===== config.mk =====
export PLATFORM = ihp-sg13g2
export DESIGN_NAME = detect_event_logger
export DESIGN_NICKNAME = d
export VERILOG_FILES = /design/src/rtl/detect_event_logger.sv
export SDC_FILE = /design/constraint.sdc
export NUM_CORES = 1
export LEC_CHECK = 0
export ABC_CLOCK_PERIOD_IN_PS = 1900
export BUFFER_PORTS_ARGS = -buffer_cell sg13g2_buf_2
export CAP_MARGIN = 15
export CORE_MARGIN = 22
export CORE_UTILIZATION = 45
export CTS_CLUSTER_DIAMETER = 100
export DETAILED_ROUTE_END_ITERATION = 16
export SLEW_MARGIN = 5
export SYNTH_ARGS = -nofsm -noshare
export SYNTH_HDL_FRONTEND = slang
export SYNTH_SLANG_ARGS = --single-unit

===== constraint.sdc =====
create_clock -name clk -period 1.9 [get_ports clk]
set_input_delay 0 -clock clk [delete_from_list [all_inputs] [get_ports clk]]
set_output_delay 0 -clock clk [all_outputs]
set_load 0.01 [all_outputs]

===== src/rtl/detect_event_logger.sv =====
// rtl/detect_event_logger.sv - timestamped detection logger with FWFT FIFO, hit counter, overflow and irq
module detect_event_logger #(
    parameter int TS_W       = 16,
    parameter int DEPTH      = 8,
    parameter int CNT_W      = 16,
    parameter int IRQ_THRESH = 4
) (
    input  logic                       clk,
    input  logic                       rst_n,
    input  logic                       detected,
    input  logic                       clear,
    input  logic                       rd_ready,
    output logic                       rd_valid,
    output logic [TS_W-1:0]            rd_data,
    output logic [$clog2(DEPTH):0]     fifo_level,
    output logic [CNT_W-1:0]           hit_count,
    output logic                       overflow,
    output logic                       irq
);
    localparam int PW = $clog2(DEPTH);
    localparam int LW = PW + 1;

    logic [TS_W-1:0] ts;
    logic [TS_W-1:0] mem [DEPTH];
    logic [PW-1:0]   wr_ptr;
    logic [PW-1:0]   rd_ptr;
    logic [LW-1:0]   level;
    logic [CNT_W-1:0] hits;
    logic            ovf;
    logic            empty;
    logic            full;
    logic            pop;
    logic            push;

    assign empty = (level == '0);
    assign full  = (level == LW'(DEPTH));
    // a pop on a full FIFO frees the slot the same-cycle push lands in
    assign pop   = !empty && rd_ready && !clear;
    assign push  = detected && !clear && (!full || pop);

    always_ff @(posedge clk or negedge rst_n) begin
        if (!rst_n) begin
            ts     <= '0;
            wr_ptr <= '0;
            rd_ptr <= '0;
            level  <= '0;
            hits   <= '0;
            ovf    <= 1'b0;
        end else begin
            ts <= ts + TS_W'(1);
            if (clear) begin
                wr_ptr <= '0;
                rd_ptr <= '0;
                level  <= '0;
                hits   <= '0;
                ovf    <= 1'b0;
            end else begin
                if (push)
                    wr_ptr <= wr_ptr + PW'(1);
                if (pop)
                    rd_ptr <= rd_ptr + PW'(1);
                if (push && !pop)
                    level <= level + LW'(1);
                else if (pop && !push)
                    level <= level - LW'(1);
                if (detected && (hits != '1))
                    hits <= hits + CNT_W'(1);
                if (detected && full && !pop)
                    ovf <= 1'b1;
            end
        end
    end

    always_ff @(posedge clk) begin
        if (push)
            mem[wr_ptr] <= ts;
    end

    assign rd_valid   = !empty;
    assign rd_data    = empty ? '0 : mem[rd_ptr];
    assign fifo_level = level;
    assign hit_count  = hits;
    assign overflow   = ovf;
    assign irq        = (level >= LW'(IRQ_THRESH)) || ovf;
endmodule

===== ihp-sg13g2_excerpts/config.mk =====
# Excerpt of ihp-sg13g2/config.mk
# The design's config.mk overrides what is set with ?=.
export DONT_USE_CELLS += \
sg13g2_lgcp_1 \
sg13g2_sighold \
sg13g2_slgcp_1 \
sg13g2_dfrbp_2
export MIN_ROUTING_LAYER    ?= Metal2
export MAX_ROUTING_LAYER    ?= Metal5

===== ihp-sg13g2_excerpts/tech.lef =====
# Excerpt of ihp-sg13g2/lef/sg13g2_tech.lef
LAYER Metal2
  TYPE ROUTING ;
  DIRECTION VERTICAL ;
  PITCH 0.48 ;
  WIDTH 0.20 ;
END Metal2
LAYER Metal3
  TYPE ROUTING ;
  DIRECTION HORIZONTAL ;
  PITCH 0.42 ;
  WIDTH 0.20 ;
END Metal3
LAYER Metal4
  TYPE ROUTING ;
  DIRECTION VERTICAL ;
  PITCH 0.48 ;
  WIDTH 0.20 ;
END Metal4
LAYER Metal5
  TYPE ROUTING ;
  DIRECTION HORIZONTAL ;
  PITCH 0.42 ;
  WIDTH 0.20 ;
END Metal5
# Excerpt of ihp-sg13g2/lef/sg13g2_stdcell.lef
SITE CoreSite
  CLASS CORE ;
  SIZE 0.48 BY 3.78 ;
END CoreSite

===== ihp-sg13g2_excerpts/setRC.tcl =====
# Excerpt of ihp-sg13g2/setRC.tcl
# Resistance in kohm and capacitance in pF, per um of wire. Final timing uses extracted values instead.
set_layer_rc -layer Metal2 -resistance 2.53519E-03 -capacitance 1.69121E-04
set_layer_rc -layer Metal3 -resistance 1.54329E-03 -capacitance 1.82832E-04
set_layer_rc -layer Metal4 -resistance 6.31424E-04 -capacitance 1.66454E-04
set_layer_rc -layer Metal5 -resistance 6.84051E-04 -capacitance 8.57431E-05
set_wire_rc -signal -resistance 2.07259E-03 -capacitance 1.73072E-04
set_wire_rc -clock -resistance 2.48603E-03 -capacitance 1.44812E-04

===== ihp-sg13g2_excerpts/cells.lib =====
/* Parts of the Liberty data used for synthesis and timing (excerpt, values as in the source). It
   holds, for a selection of cell families, the type with the most total area after synthesis (run
   1). It also covers part of the worst setup path after synthesis (run 1). Some of that path's arcs
   have their delay table, in full. Everything else is left out. */
/* ihp-sg13g2/lib/sg13g2_stdcell_typ_1p20V_25C.lib */
library (sg13g2_stdcell_typ_1p20V_25C) {
  delay_model : table_lookup;
  capacitive_load_unit (1,pf);
  leakage_power_unit : "1pW";
  time_unit : "1ns";
  voltage_unit : "1V";
  nom_temperature : 25;
  nom_voltage : 1.2;
  operating_conditions (sg13g2_stdcell_typ_1p20V_25C) {
    process : 1;
    temperature : 25;
    voltage : 1.2;
  }
  lu_table_template (TIMING_DELAY_7x7ds1) {
    variable_1 : input_net_transition;
    variable_2 : total_output_net_capacitance;
  }
  cell (sg13g2_buf_8) {
    area : 23.5872;
    cell_leakage_power : 692.69;
    pin (X) {
      direction : "output";
      function : "A";
    }
    pin (A) {
      direction : "input";
      capacitance : 0.00856578;
      rise_capacitance : 0.00870885;
      fall_capacitance : 0.00842272;
    }
  }
  cell (sg13g2_dfrbpq_1) {
    area : 48.9888;
    cell_leakage_power : 510.516;
    pin (Q) {
      direction : "output";
      function : "IQ";
      timing () {
        related_pin : "CLK";
        timing_sense : non_unate;
        timing_type : rising_edge;
        cell_rise (TIMING_DELAY_7x7ds1) {
          index_1 ("0.0186, 0.0966, 0.174, 0.3294, 0.6408, 1.263, 2.5074");
          index_2 ("0.001, 0.0234, 0.039, 0.0648, 0.108, 0.18, 0.3");
          values ( \
            "0.156312, 0.221556, 0.264872, 0.336742, 0.456284, 0.655461, 0.98727", \
            "0.193883, 0.259702, 0.303134, 0.374646, 0.494267, 0.693571, 1.02603", \
            "0.219552, 0.28525, 0.328671, 0.400172, 0.519756, 0.718981, 1.05283", \
            "0.258003, 0.323679, 0.367198, 0.438686, 0.558207, 0.75734, 1.0894", \
            "0.313349, 0.378983, 0.422406, 0.494019, 0.613563, 0.812697, 1.14462", \
            "0.389671, 0.455303, 0.498808, 0.570266, 0.689911, 0.889149, 1.22102", \
            "0.492522, 0.55849, 0.601935, 0.673454, 0.793027, 0.992345, 1.32417" \
          );
        }
      }
    }
    pin (CLK) {
      direction : "input";
      capacitance : 0.00276968;
      rise_capacitance : 0.00296935;
      fall_capacitance : 0.00253673;
    }
    pin (D) {
      direction : "input";
      capacitance : 0.00141962;
      rise_capacitance : 0.00140953;
      fall_capacitance : 0.00142972;
    }
    pin (RESET_B) {
      direction : "input";
      capacitance : 0.00508666;
      rise_capacitance : 0.00509659;
      fall_capacitance : 0.00507838;
    }
    ff (IQ,IQN) {
      clear : "RESET_B'";
      clocked_on : "CLK";
      next_state : "D";
    }
  }
  cell (sg13g2_mux2_2) {
    area : 19.9584;
    cell_leakage_power : 309.292;
    pin (X) {
      direction : "output";
      function : "(!S*A0)+(S*A1)";
    }
    pin (A0) {
      direction : "input";
      capacitance : 0.00277208;
      rise_capacitance : 0.00281155;
      fall_capacitance : 0.0027326;
    }
    pin (A1) {
      direction : "input";
      capacitance : 0.00287527;
      rise_capacitance : 0.00291488;
      fall_capacitance : 0.00283566;
    }
    pin (S) {
      direction : "input";
      capacitance : 0.00504218;
      rise_capacitance : 0.0050886;
      fall_capacitance : 0.00499575;
    }
  }
  cell (sg13g2_nor4_1) {
    area : 10.8864;
    pin (Y) {
      direction : "output";
      function : "!(A+B+C+D)";
      timing () {
        related_pin : "D";
        timing_sense : negative_unate;
        timing_type : combinational;
        cell_rise (TIMING_DELAY_7x7ds1) {
          index_1 ("0.0186, 0.0966, 0.174, 0.3294, 0.6408, 1.263, 2.5074");
          index_2 ("0.001, 0.0234, 0.039, 0.0648, 0.108, 0.18, 0.3");
          values ( \
            "0.0712824, 0.340684, 0.524092, 0.827121, 1.33399, 2.17858, 3.58569", \
            "0.0957404, 0.36616, 0.550425, 0.854404, 1.36177, 2.2068, 3.61504", \
            "0.114737, 0.393262, 0.577371, 0.881373, 1.38924, 2.23396, 3.64324", \
            "0.142229, 0.450934, 0.636209, 0.939482, 1.44672, 2.29249, 3.70033", \
            "0.181979, 0.553765, 0.752806, 1.06226, 1.56895, 2.41377, 3.82111", \
            "0.239627, 0.705366, 0.941185, 1.28362, 1.81035, 2.65385, 4.05714", \
            "0.326447, 0.919395, 1.21411, 1.62979, 2.23262, 3.13332, 4.55137" \
          );
        }
      }
    }
    pin (A) {
      direction : "input";
      capacitance : 0.00298675;
      rise_capacitance : 0.0029524;
      fall_capacitance : 0.00302109;
    }
    pin (B) {
      direction : "input";
      capacitance : 0.003003;
      rise_capacitance : 0.00299387;
      fall_capacitance : 0.00301212;
    }
    pin (C) {
      direction : "input";
      capacitance : 0.00297233;
      rise_capacitance : 0.00298617;
      fall_capacitance : 0.00295848;
    }
    pin (D) {
      direction : "input";
      capacitance : 0.00283259;
      rise_capacitance : 0.00292446;
      fall_capacitance : 0.00274073;
    }
  }
  cell (sg13g2_o21ai_1) {
    area : 9.072;
    pin (Y) {
      direction : "output";
      function : "!((A1+A2)*B1)";
      timing () {
        related_pin : "A1";
        timing_sense : negative_unate;
        timing_type : combinational;
        cell_fall (TIMING_DELAY_7x7ds1) {
          index_1 ("0.0186, 0.0966, 0.174, 0.3294, 0.6408, 1.263, 2.5074");
          index_2 ("0.001, 0.0234, 0.039, 0.0648, 0.108, 0.18, 0.3");
          values ( \
            "0.0463427, 0.141384, 0.206096, 0.312835, 0.491527, 0.788969, 1.28459", \
            "0.0732122, 0.176555, 0.241735, 0.348663, 0.527427, 0.824863, 1.32033", \
            "0.089886, 0.206298, 0.274053, 0.382101, 0.560917, 0.858647, 1.35448", \
            "0.11147, 0.254549, 0.329951, 0.444608, 0.626838, 0.925009, 1.42063", \
            "0.137592, 0.328458, 0.419869, 0.550991, 0.749079, 1.05726, 1.55546", \
            "0.166737, 0.433131, 0.552685, 0.716619, 0.949946, 1.29328, 1.81636", \
            "0.199399, 0.565233, 0.732938, 0.954609, 1.25187, 1.66783, 2.264" \
          );
        }
      }
    }
    pin (A1) {
      direction : "input";
      capacitance : 0.00337155;
      rise_capacitance : 0.00346418;
      fall_capacitance : 0.00327892;
    }
    pin (A2) {
      direction : "input";
      capacitance : 0.0033406;
      rise_capacitance : 0.00352754;
      fall_capacitance : 0.00315366;
    }
    pin (B1) {
      direction : "input";
      capacitance : 0.00320963;
      rise_capacitance : 0.00329962;
      fall_capacitance : 0.00311964;
    }
  }
}

# Word-level counts from Yosys, hierarchy flattened
# Memory sizes are Yosys's and may differ from the RTL's.
# Cells that the tools add are included.
totals:
  register_bits: 43
  latch_bits: 0
  ramBits: 128
  romBits: 0
  inputBits: 5
  out_inout_bits: 39
  wordCells: 52
  n_memories: 1
memory_table:
  columns: ["name", "depth", "word_bits", "read_ports", "rd_ports_with_merged_regs", "write_ports", "line_no", "text"]
  rows:
  - ["mem", 8, 16, 1, 0, 1, "24", "logic [TS_W-1:0] mem [DEPTH];"]
op_classes:
  add_sub_neg: 6
  n_mul: 0
  div_mod_pow: 0
  magnitude_cmp: 1
  n_eq_ne: 2
  shifts: 0
  muxes: 14
  bitwise: 0
  reduce_logical: 22
op_table:
  columns: ["op", "n"]
  rows:
  - ["16-bit 2-to-1 mux", 3]
  - ["16-bit by 1-bit adder with 16-bit output (second input constant)", 2]
  - ["16-bit != test (second input constant)", 1]
  - ["3-bit 2-to-1 mux", 4]
  - ["4-bit 2-to-1 mux", 3]
  - ["1-bit logical AND", 9]
  - ["2-bit nonzero test", 4]
  - ["3-bit by 1-bit adder with 3-bit output (second input constant)", 2]
  - ["1-bit zero test", 5]
  - ["4-bit by 1-bit adder with 4-bit output (second input constant)", 1]
  - ["4-bit == test (second input constant)", 1]
  - ["4-bit by 3-bit >= comparator with 1-bit output (second input constant)", 1]
  - ["4-bit zero test", 1]
  - ["1-bit 2-to-1 mux", 4]
  - ["4-bit by 1-bit subtractor with 4-bit output (second input constant)", 1]
  - ["3-bit nonzero test", 1]
  - ["1-bit logical OR", 2]

# Depth between registers and ports, before layout
# Gate-level depths: netlist (run 1).
logic_depth:
  ltp_word: 11
  mapped_depth: 8
  mapped_depth_nobuf: 6

# Worst setup path after synthesis (run 1)
# Ideal clock, no wire load.
synth_path:
  kind: "register to register"
  from: "register level[2] (netlist: fifo_level[2])"
  to: "memory mem[0][10]"
  arrival_ns: 1.041
  required_ns: 1.777
  path_slack_ns: 0.736
  path_stages_with_launch: 8
  path_cell_list: "dfrbpq_1 -> buf_8 -> or3_2 -> o21ai_1 -> nor4_1 -> buf_4 -> buf_16 -> mux2_2"
synth_via:
  elab_chain_len: 8
  elab_cells_between_ends: 10
  cone_classes: "1 x eq/ne; 2 x mux; 7 x reduce/logical"
synth_rtl:
  columns: ["item", "line_no", "text"]
  rows:
  - ["start, declared", "27", "logic [LW-1:0] level;"]
  - ["start signal, assigned", "63", "level <= level + LW'(1);"]
  - ["start signal, assigned", "65", "level <= level - LW'(1);"]
  - ["4-bit zero test", "35", "assign empty = (level == '0);"]
  - ["1-bit zero test", "38", "assign pop = !empty && rd_ready && !clear;"]
  - ["1-bit logical AND (2 in series)", "38", null]
  - ["1-bit logical OR *", "39", "assign push = detected && !clear && (!full || pop);"]
  - ["1-bit logical AND *", "39", null]
  - ["1-bit 2-to-1 mux *", "75", "if (push)"]
  - ["1-bit 2-to-1 mux (not written as such) *", "76", "mem[wr_ptr] <= ts;"]
  - ["end, declared", "24", null]
# Every way passes the cells marked *; elsewhere a longest branch is shown, timed or not.

# Worst setup path in the final report (run 1)
layout_path:
  from: "register rd_ptr[2]"
  to: "output rd_data[15]"
layout_via:
  elab_chain_len: 2
layout_rtl:
  columns: ["item", "line_no", "text"]
  rows:
  - ["start, declared", "26", "logic [PW-1:0] rd_ptr;"]
  - ["start signal, assigned", "61", "rd_ptr <= rd_ptr + PW'(1);"]
  - ["memory read 8 x 16 bit", null, null]
  - ["16-bit 2-to-1 mux", "80", "assign rd_data = empty ? '0 : mem[rd_ptr];"]
  - ["end, declared", "14", "output logic [TS_W-1:0] rd_data,"]
# No other way between the ends.

# Use of the excerpt's cells after synthesis (run 1)
synth_cells_by_type:
  columns: ["cell", "n", "total_area_um2"]
  rows:
  - ["dfrbpq_1", 171, 8377.1]
  - ["mux2_2", 65, 1297.3]
  - ["buf_8", 13, 306.6]
  - ["o21ai_1", 20, 181.4]
  - ["nor4_1", 9, 98.0]
  - ["other types (32)", 344, 4940.5]
  - ["all cells", 622, 15201.0]

# Worst setup path after synthesis (run 1), arc by arc
# Ideal clock, no wire load.
synth_path_start:
  kind: "register to register"
  launch_clock_arrival_ns: 0.0000
synth_arcs:
  columns: ["cell", "pins", "edge_in_out", "input_slew_ns", "fanout", "load_pF", "cell_delay_ns", "out_arrival_ns"]
  rows:
  - ["dfrbpq_1", "CLK->Q", "rise->rise", 0.0000, 2, 0.0187, 0.1988, 0.1988]
  - ["buf_8", "A->X", "rise->rise", 0.0851, 8, 0.0272, 0.0985, 0.2973]
  - ["or3_2", "A->X", "rise->rise", 0.0300, 3, 0.0127, 0.0996, 0.3970]
  - ["o21ai_1", "A1->Y", "rise->fall", 0.0412, 4, 0.0110, 0.0975, 0.4944]
  - ["nor4_1", "D->Y", "fall->rise", 0.0842, 1, 0.0039, 0.1263, 0.6208]
  - ["buf_4", "A->X", "rise->rise", 0.1331, 7, 0.0479, 0.1659, 0.7867]
  - ["buf_16", "A->X", "rise->rise", 0.0670, 10, 0.0509, 0.0893, 0.8760]
  - ["mux2_2", "S->X", "rise->fall", 0.0287, 1, 0.0014, 0.1650, 1.0410]
synth_capture:
  arrival_ns: 1.0410
  required_ns: 1.7766
  path_slack_ns: 0.7356

==> reports/qor.csv, run 1 <==
metric,value,unit
Starting Density,0.457,
most frequent cell on the critical path,sg13g2_buf_2,
largest vdd supply drop,11.5,mV
type of destination of the critical path,output port,
Core Area,0.0333,mm2
main area contributors after synthesis,"sg13g2_dfrbpq_1 55%, sg13g2_mux2_2 8.5%, sg13g2_mux4_1 8.0%",
#FFs+latches synth,171,
fraction of post-synthesis cell area in the top cell type by area,0.551,
die area,0.0519,mm2
number of global-route vias before repair,5725,
final setup violating endpoints,0,
kind of launch point of the worst setup path,flip-flop,
Reg2Reg Capture Point,mem[5][12]$_DFFE_PP_,
length of the first detailed-routing pass in iterations,4,
Worst EP required,1900,ps
worst-path cell chain,"buf_2, mux4_1, nand2_1, a21oi_1, buf_2",
number of ports placed on the die boundary,44,
total number of yosys warnings,1,
average wire length per cell after detail routing,30.2,um
"Max FO, Critical Path",8,
worst slew margin relative to its limit,0.836,
"Max stage delay cell, worst path",sg13g2_dfrbpq_1,
Die Y,228,um
number of distinct standard cells referenced by the synthesized netlist,37,
Metal4 routed WL,619,um
sequential fraction of the synthesis area,0.551,
routability congestion estimate,0.495,
Synth Area per Inst,24.4,um2
DRC violations left,0,
final max-slew violation count,0,
TritonCTS clock tree,built,
family of cells with the greatest summed delay on the critical path,buffers and inverters,
Max Fclk,598,MHz
crit path kind,reg -> out,
pins over their fanout limit,1,
number of buffers and inverters on the critical path,2,
number of levels in the clock H-tree,5,
arrival time at the worst endpoint,1670,ps
reg-to-reg critical path startpoint,fifo_level[0]$_DFFE_PN0P_,
synth-to-layout area growth,17.5,%
combined area of all synthesized cells,0.0152,mm2
Routed WL,26.4,mm
Slowest Stage Delay on Critical Path,390,ps
violated checks,max-fanout violations,
post-synthesis cell type with the largest combined area,sg13g2_dfrbpq_1,
dominant combinational cell family by area after synthesis,multiplexers,
initial antenna violation count,0,
violation count after the first detailed-route iteration,278,
cell count after synthesis,622,
count of instances resized after the clock tree is built,0,
pin count of the biggest net entering global routing,17,
Worst Reg2Reg Path Length in Cells,5,
final worst hold slack,264,ps
simple logic cell fraction of the synthesized area,0.0807,
overflow left after global routing,0,
placed wire-length estimate,19.1,mm
fraction of final layout cells sized beyond drive strength 1,0.197,
"Hold Vio Cnt, Final",0,
number of buffers inserted by post-CTS setup repair,0,
first-pass GRT wire length,40.9,mm
total non-filler cell area in the finished layout,0.0179,mm2
Well-Tap Cells,0,
share of the core filled with cells in the final layout,0.537,
number of sinks driven by the clock tree,171,
class of the worst hold path,in -> async,
"Period Utilization, post-route",0.880,
multiplexer share of the synthesized area,0.246,
Leak,1090,nW
clock transition at the registers of the reported paths,30,ps
GRT Resource Usage Total,0.0692,
RSZ-0062 raised after global routing,no,
main flop type after synthesis,sg13g2_dfrbpq_1,
cell chosen for the clock root,sg13g2_buf_8,
outcome,"finished, violations left",
final antenna-violating net count,0,
Metal2 routed wirelength after detailed routing,13.7,mm
most frequently used cell type in the post-synthesis netlist,sg13g2_dfrbpq_1,
maximum capacitance violations,0,
Horiz. Die Dim,228,um
Final #Nets,868,
clock skew,7.88,ps
actual slew at the worst max-slew pin,412,ps
post-detailed-route via-to-cell ratio,6.13,
Placed Area,0.0162,mm2
most used standard cells in the synthesized netlist,"171 x sg13g2_dfrbpq_1, 67 x sg13g2_mux2_1, 65 x sg13g2_mux2_2",
clock latency reported for the late side of the worst-skew pair,370,ps
clock period minus worst slack,1670,ps
Antenna Diode Count,0,
total CTS buffers,49,
internal reg-to-reg setup slack,300,ps
Setup TNS,0,ps
power density over the cells,546,mW/mm2
via total after detailed routing,5344,
wire length on Metal3,12.0,mm
number of buffers on the longest clock path,3,
parity-gate share of the synthesized area counting xor and xnor cells,0.0286,
Compound-Gate Fraction of Synth Area,0.0301,
count of port buffers added during placement,43,
row count,48,
[power breakdown]
part           internal [W]  switching (W)
sequential          0.00509      0.0000870
clock               0.00251        0.00117
combinational      0.000448       0.000451
[worst max path at each step]
stage	startpoint	end	slack, ps	cells past startpoint
after floorplan	fifo_level[2]$_DFFE_PN0P_	mem[0][10]$_DFFE_PP_	740	7
after global placement	fifo_level[0]$_DFFE_PN0P_	mem[4][12]$_DFFE_PP_	380	5
after detailed placement	fifo_level[0]$_DFFE_PN0P_	mem[4][13]$_DFFE_PP_	370	5
after CTS	rd_ptr[2]$_DFFE_PN0P_	rd_data[15]	180	5
after global routing	rd_ptr[2]$_DFFE_PN0P_	rd_data[15]	100	5
final	rd_ptr[2]$_DFFE_PN0P_	rd_data[15]	230	5
[through the flow]
| stage | power (W) | instances | setup slack, ps |
|---|---|---|---|
| floorplan | 0.00586 | 749 | 736 |
| global placement | 0.00609 | 807 | 379 |
| detailed placement | 0.00611 | 807 | 368 |
| CTS | 0.00980 | 872 | 182 |
| global route | 0.0101 | 872 | 95.6 |
| finish | 0.00976 | 872 | 228 |
[logic make-up after synthesis]
logic type             after synthesis
AO/OA/AOI/OAI                       49
flip-flops                         171
other                                1
XOR/XNOR                            30
buffers and inverters               77
multiplexers                       164
AND/OR/NAND/NOR                    130
[layout by cell type, fill, tap and decap left out, types with 25 or more instances in the layout]
master / netlist / final
sg13g2_a21oi_1: 25 / 25
sg13g2_buf_1: 31 / 72
sg13g2_buf_2: 10 / 49
sg13g2_buf_8: 13 / 34
sg13g2_dfrbpq_1: 171 / 171
sg13g2_mux2_1: 67 / 67
sg13g2_mux2_2: 65 / 65
sg13g2_mux4_1: 32 / 32
sg13g2_nand2_1: 26 / 26
sg13g2_tiehi: 1 / 128
[area by class of cell]
class,count,area [um2]
clock inverter,11,59.9
multi-input combinational,373,5850
tie,128,929
timing repair buffer,127,1070
inverter,13,74.4
clock buffer,49,1500
sequential,171,8380
fill,1712,15400
[registers in the layout, summed over array words and instances (netlist names)]
register / count
overflow: 1
ts: 16
mem: 128
fifo_level: 4
wr_ptr: 3
rd_ptr: 3
hit_count: 16
[per-layer routing]
layer	global-route usage	vias to the layer above	part of all wire
Metal4	0	0	0.023
Metal1	-	2750	-
Metal3	0.112	120	0.46
Metal5	0	-	0
Metal2	0.171	2474	0.52
[timing repair]
action                     CTS  global route
setup endpoints to repair    0             0
hold endpoints to repair    14             0
hold buffers                 5             0
Note: power is estimated with default switching activity, not from simulation.
==> run 2: changes to the inputs <==
--- a/config.mk
+++ b/config.mk
@@ -8,10 +8,12 @@
 export ABC_CLOCK_PERIOD_IN_PS = 1900
 export BUFFER_PORTS_ARGS = -buffer_cell sg13g2_buf_2
 export CAP_MARGIN = 15
+export CORE_ASPECT_RATIO = 1.75
 export CORE_MARGIN = 22
 export CORE_UTILIZATION = 45
 export CTS_CLUSTER_DIAMETER = 100
 export DETAILED_ROUTE_END_ITERATION = 16
+export SKIP_LAST_GASP = 1
 export SLEW_MARGIN = 5
 export SYNTH_ARGS = -nofsm -noshare
 export SYNTH_HDL_FRONTEND = slang
==> run 2 against run 1 <==
The run still ends with max-fanout violations unresolved. Hold slack worse by 74 ps. Critical endpoint is now fifo_level[3]$_DFFE_PN0P_. First-iteration DRC count increased by 27%. Critical path depth up 2. Highest routed layer is now Metal5. Largest power group unchanged. Register-to-register slack worse by 40 ps. Total power about the same.
==> reports/qor.csv, run 2 (same netlist as run 1, synthesis figures left out) <==
metric,value,unit
Worst Reg2Reg Path Length in Cells,7,
non-filler instance count after layout,875,
count of instances resized after the clock tree is built,0,
largest vdd supply drop,5.56,mV
final setup violating endpoints,0,
violated checks,max-fanout violations,
class of the worst hold path,in -> async,
count of port buffers added during placement,43,
fraction of final layout cells sized beyond drive strength 1,0.195,
arrival time at the worst endpoint,1890,ps
"commonest non-fill, non-tap cell in the layout",sg13g2_dfrbpq_1,
clock latency reported for the late side of the worst-skew pair,370,ps
Horiz. Die Dim,183,um
"Period Utilization, post-route",0.865,
number of buffers on the longest clock path,3,
via total after detailed routing,5389,
crit path kind,reg -> reg,
initial antenna violation count,0,
type of destination of the critical path,flip-flop,
Setup TNS,0,ps
area of all sequential standard cells,0.00838,mm2
number of levels in the clock H-tree,5,
footprint of the multi-input gates,0.00585,mm2
maximum capacitance violations,0,
total CTS buffers,49,
number of ports placed on the die boundary,44,
Die Y,287,um
average wire length per cell after detail routing,31.3,um
share of the core filled with cells in the final layout,0.533,
Metal4 Use GR,0.00226,
final max-slew violation count,0,
routability congestion estimate,0.549,
GRT Resource Usage Total,0.0718,
die area,0.0525,mm2
Final #Nets,871,
GR peak layer,Metal2,
GR Metal2 Demand/Resource,0.199,
most frequent cells in the layout,"171 x sg13g2_dfrbpq_1, 128 x sg13g2_tiehi, 74 x sg13g2_buf_1",
internal reg-to-reg setup slack,260,ps
register with the most flip-flops,mem,
reg-to-reg critical path startpoint,fifo_level[2]$_DFFE_PN0P_,
Core Area,0.0336,mm2
clock transition at the registers of the reported paths,30,ps
clock period minus worst slack,1640,ps
Leak,1100,nW
RSZ-0062 raised after global routing,no,
"Max FO, Critical Path",8,
Largest register FFs,128,
clock skew,8.18,ps
worst slew margin relative to its limit,0.854,
TritonCTS clock tree,built,
first-pass GRT wire length,41.9,mm
Routed WL,27.3,mm
row count,64,
power density over the cells,545,mW/mm2
final total power,0.00976,W
Reg2Reg Capture Point,fifo_level[3]$_DFFE_PN0P_,
Worst EP required,2150,ps
outcome,"finished, violations left",
violation count after the first detailed-route iteration,354,
Starting Density,0.453,
DRC violations left,0,
overflow left after global routing,0,
synth-to-layout area growth,17.7,%
Well-Tap Cells,0,
post-detailed-route via-to-cell ratio,6.16,
Metal3 capacity usage during global routing,0.0982,
kind of launch point of the worst setup path,flip-flop,
"Hold Vio Cnt, Final",0,
Inst Count DP,808,
actual slew at the worst max-slew pin,365,ps
Max Fclk,609,MHz
Fill cells,1756,
pins over their fanout limit,1,
number of sinks driven by the clock tree,171,
pin count of the biggest net entering global routing,17,
length of the first detailed-routing pass in iterations,4,
cell chosen for the clock root,sg13g2_buf_8,
Antenna Diode Count,0,
placed wire-length estimate,20.5,mm
number of global-route vias before repair,5668,
final antenna-violating net count,0,
## run 2: how the worst max path moves through the flow
stage	slack [ps]	to	start
2_1_floorplan	740	mem[0][10]$_DFFE_PP_	fifo_level[2]$_DFFE_PN0P_
3_3_place_gp	370	mem[0][5]$_DFFE_PP_	fifo_level[0]$_DFFE_PN0P_
4_1_cts	220	rd_data[11]	rd_ptr[0]$_DFFE_PN0P_
3_5_place_dp	350	mem[0][5]$_DFFE_PP_	fifo_level[0]$_DFFE_PN0P_
5_1_grt	130	rd_data[11]	rd_ptr[0]$_DFFE_PN0P_
6_report	260	fifo_level[3]$_DFFE_PN0P_	fifo_level[2]$_DFFE_PN0P_
## run 2: stage by stage
step	worst slack (ps)	hold WS, ps	area [um2]
floorplan	736	97.0	16100
global placement	369	203	16200
detailed placement	349	203	16200
CTS	222	168	17900
global route	128	171	17900
finish	257	189	17900
## run 2: repair_timing
action,CTS,global route
hold endpoints to repair,9,0
setup endpoints to repair,0,0
hold buffers,7,0
setup buffers,0,0
## run 2: cell type report
cell class	count	share of cell area
multi-input combinational	373	0.327
timing repair buffer	130	0.0615
inverter	13	0.00416
sequential	171	0.468
tie	128	0.0519
clock inverter	11	0.00335
clock buffer	49	0.0840
## run 2: worst max-delay path: stages, from the launching register on
cell and delay, ps:
sg13g2_dfrbpq_1 170, sg13g2_buf_1 160, sg13g2_nor3_2 110, sg13g2_nand2_1 60, sg13g2_a21oi_1 60, sg13g2_dlygate4sd3_1 390
sg13g2_nor4_1 160, sg13g2_dlygate4sd3_1 410
## run 2: metal layers
| metal | wire [um] | part of all wire |
|---|---|---|
| Metal2 | 16100 | 0.59 |
| Metal5 | 4 | 0.00015 |
| Metal4 | 543 | 0.020 |
| Metal3 | 10700 | 0.39 |
## run 2: report_power, final
part	switching, W	internal [W]
Clock	0.00117	0.00251
Combinational	0.000456	0.000454
Sequential	0.0000834	0.00509
==> run 3: changes to the inputs <==
--- a/config.mk
+++ b/config.mk
@@ -5,6 +5,7 @@
 export SDC_FILE = /design/constraint.sdc
 export NUM_CORES = 1
 export LEC_CHECK = 0
+export ABC_AREA = 1
 export ABC_CLOCK_PERIOD_IN_PS = 1900
 export BUFFER_PORTS_ARGS = -buffer_cell sg13g2_buf_2
 export CAP_MARGIN = 15
==> run 3 against run 2 <==
The run still ends with max-fanout violations unresolved. Combinational power up 2%. Sequential share of layout area is 0.77 points lower. First-iteration DRC count is 8.2% lower. Final area grew 1.7%. Hold slack got worse by 15 ps. Fmax fell by 5.5%. Utilization up 2.3 points. Sequential cell count unchanged. Synthesized area down 1.7%. Clock skew down 1.3 ps. Highest routed layer is now Metal4.
==> reports/qor.csv, run 3 <==
metric,value,unit
Worst EP required,1900,ps
count of port buffers added during placement,43,
register with the most flip-flops,mem,
via total after detailed routing,6842,
post-layout worst setup margin,162,ps
Setup TNS,0,ps
number of global-route vias before repair,6836,
final max-slew violation count,0,
pins over their fanout limit,1,
power density over the cells,543,mW/mm2
violated checks,max-fanout violations,
initial antenna violation count,0,
first-pass GRT wire length,44.3,mm
number of buffers on the longest clock path,3,
Core Area,0.0327,mm2
GRT Resource Usage Total,0.0744,
fraction of post-synthesis cell area in the top cell type by area,0.561,
Starting Density,0.457,
Die Y,285,um
Leak,995,nW
cell count after synthesis,930,
pin count of the biggest net entering global routing,17,
arrival time at the worst endpoint,1740,ps
Routed WL,28.0,mm
overflow left after global routing,0,
Antenna Diode Count,0,
actual slew at the worst max-slew pin,469,ps
Metal3 capacity usage during global routing,0.102,
average wire length per cell after detail routing,23.2,um
number of distinct standard cells referenced by the synthesized netlist,29,
Well-Tap Cells,0,
number of sinks driven by the clock tree,171,
main area contributors after synthesis,"sg13g2_dfrbpq_1 56%, sg13g2_o21ai_1 10%, sg13g2_nand2_1 7.4%",
Slowest Stage Delay on Critical Path,290,ps
total number of yosys warnings,1,
GR peak layer,Metal2,
Synth Area per Inst,16.1,um2
"Max FO, Critical Path",7,
final setup violating endpoints,0,
outcome,"finished, violations left",
post-detailed-route via-to-cell ratio,5.66,
RSZ-0062 raised after global routing,no,
type of destination of the critical path,output port,
most used standard cells in the synthesized netlist,"171 x sg13g2_dfrbpq_1, 168 x sg13g2_o21ai_1, 153 x sg13g2_nand2_1",
class of the worst hold path,in -> reg,
footprint of the multi-input gates,0.00561,mm2
area of all sequential standard cells,0.00838,mm2
most frequent cells in the layout,"171 x sg13g2_dfrbpq_1, 168 x sg13g2_o21ai_1, 153 x sg13g2_nand2_1",
cell chosen for the clock root,sg13g2_buf_8,
"Period Utilization, post-route",0.915,
post-synthesis cell type with the largest combined area,sg13g2_dfrbpq_1,
Max Fclk,575,MHz
Largest register FFs,128,
sequential fraction of the synthesis area,0.561,
clock latency reported for the late side of the worst-skew pair,370,ps
row count,63,
final antenna-violating net count,0,
length of the first detailed-routing pass in iterations,4,
Horiz. Die Dim,182,um
TritonCTS clock tree,built,
GR Metal2 Demand/Resource,0.209,
maximum capacitance violations,0,
number of ports placed on the die boundary,44,
DRC violations left,0,
kind of launch point of the worst setup path,flip-flop,
routability congestion estimate,0.499,
violation count after the first detailed-route iteration,325,
#FFs+latches synth,171,
worst slew margin relative to its limit,0.813,
post-placement worst setup slack,176,ps
"commonest non-fill, non-tap cell in the layout",sg13g2_dfrbpq_1,
worst-path cell chain,"inv_1, nor2_1, buf_1, a22oi_1, a21oi_1, buf_2",
clock period minus worst slack,1740,ps
fraction of final layout cells sized beyond drive strength 1,0.120,
"Max stage delay cell, worst path",sg13g2_nor2_1,
clock transition at the registers of the reported paths,30,ps
clock skew,6.86,ps
largest vdd supply drop,5.88,mV
Metal4 Use GR,0.000872,
most frequently used cell type in the post-synthesis netlist,sg13g2_dfrbpq_1,
crit path kind,reg -> out,
combined area of all synthesized cells,0.0149,mm2
synth-to-layout area growth,21.8,%
Final #Nets,1205,
main flop type after synthesis,sg13g2_dfrbpq_1,
placed wire-length estimate,20.7,mm
number of levels in the clock H-tree,5,
Fill cells,1840,
total CTS buffers,49,
"Hold Vio Cnt, Final",0,
die area,0.0518,mm2
[run 3: cell types whose count changed in the layout (fill, tap and decap cells not counted), moves of 22 or more]
cell / previous run / this run
sg13g2_a21oi_1: 25 / 66
sg13g2_inv_1: 22 / 97
sg13g2_mux2_1: 67 / 12
sg13g2_mux2_2: 65 / 0
sg13g2_mux4_1: 32 / 0
sg13g2_nand2_1: 26 / 153
sg13g2_nand2_2: 0 / 28
sg13g2_nand3_1: 18 / 40
sg13g2_nor2_1: 11 / 38
sg13g2_o21ai_1: 20 / 168
[run 3: timing repair]
action	CTS	global route
setup buffers	0	1
resized for setup	0	2
endpoints found under the hold margin	14	0
endpoints found under the setup margin	0	9
hold buffers	5	0
[run 3: critical path, delay by kind of cell, from the launching register on]
| kind | cells | cell delay (ps) |
|---|---|---|
| DFF | 1 | 220 |
| AOI/OAI and AO/OA | 2 | 290 |
| and+or+nand+nor | 1 | 290 |
| buffers and inverters | 3 | 570 |
[run 3: path summary, 6_finish.rpt]
path                            slack [ps]                   endpoint  depth (start not counted)                   from
max in group asynchronous             1150           ts[14]$_DFF_PN0_                          4                  rst_n
worst max register to register         200           ts[15]$_DFF_PN0_                         14        ts[1]$_DFF_PN0_
worst min-delay path                   170      rd_ptr[0]$_DFFE_PN0P_                          3                  clear
min in group asynchronous              210  hit_count[12]$_DFFE_PN0P_                          2                  rst_n
worst min register to register         280            ts[3]$_DFF_PN0_                          1        ts[3]$_DFF_PN0_
worst max-delay path                   160                 rd_data[6]                          6  rd_ptr[0]$_DFFE_PN0P_
[run 3: area by class of cell]
class / count / area share
Clock buffer: 49 / 0.0827
Clock inverter: 11 / 0.00329
Inverter: 86 / 0.0257
Multi-Input combinational cell: 615 / 0.308
Sequential cell: 171 / 0.460
Tie cell: 128 / 0.0511
Timing Repair Buffer: 149 / 0.0686
[run 3: through the flow]
step	power, W	hold slack (ps)	cells	cell area, um2	utilization
2_1_floorplan	0.00582	97.0	1057	15900	-
6_report	0.00988	174	1209	18200	0.557
4_1_cts	0.00993	149	1208	18200	0.556
3_5_place_dp	0.00620	177	1143	16500	0.506
5_1_grt	0.0102	153	1209	18200	0.557
3_3_place_gp	0.00619	175	1143	16500	0.506
[run 3: cells by family (layout without fill, tap and decap cells)]
logic type      after synthesis  after routing  synth area share
xor+xnor                     16             16            0.0155
flops                       171            171             0.561
buf+inv                     143            295            0.0632
simple gates                329            329             0.183
other cells                   1            128          0.000486
compound gates              258            258             0.162
mux                          12             12            0.0146
[run 3: per-layer routing]
layer / vias to the layer above / part of all wire / routed length [um]
Metal1: 3629 / - / -
Metal2: 3086 / 0.58 / 16200
Metal3: 127 / 0.39 / 10900
Metal4: 0 / 0.032 / 892
Metal5: - / 0 / 0
[run 3: report_power, final]
part           internal [W]  switching [W]
combinational      0.000314       0.000611
clock               0.00251        0.00120
sequential          0.00516      0.0000803
total               0.00799        0.00189
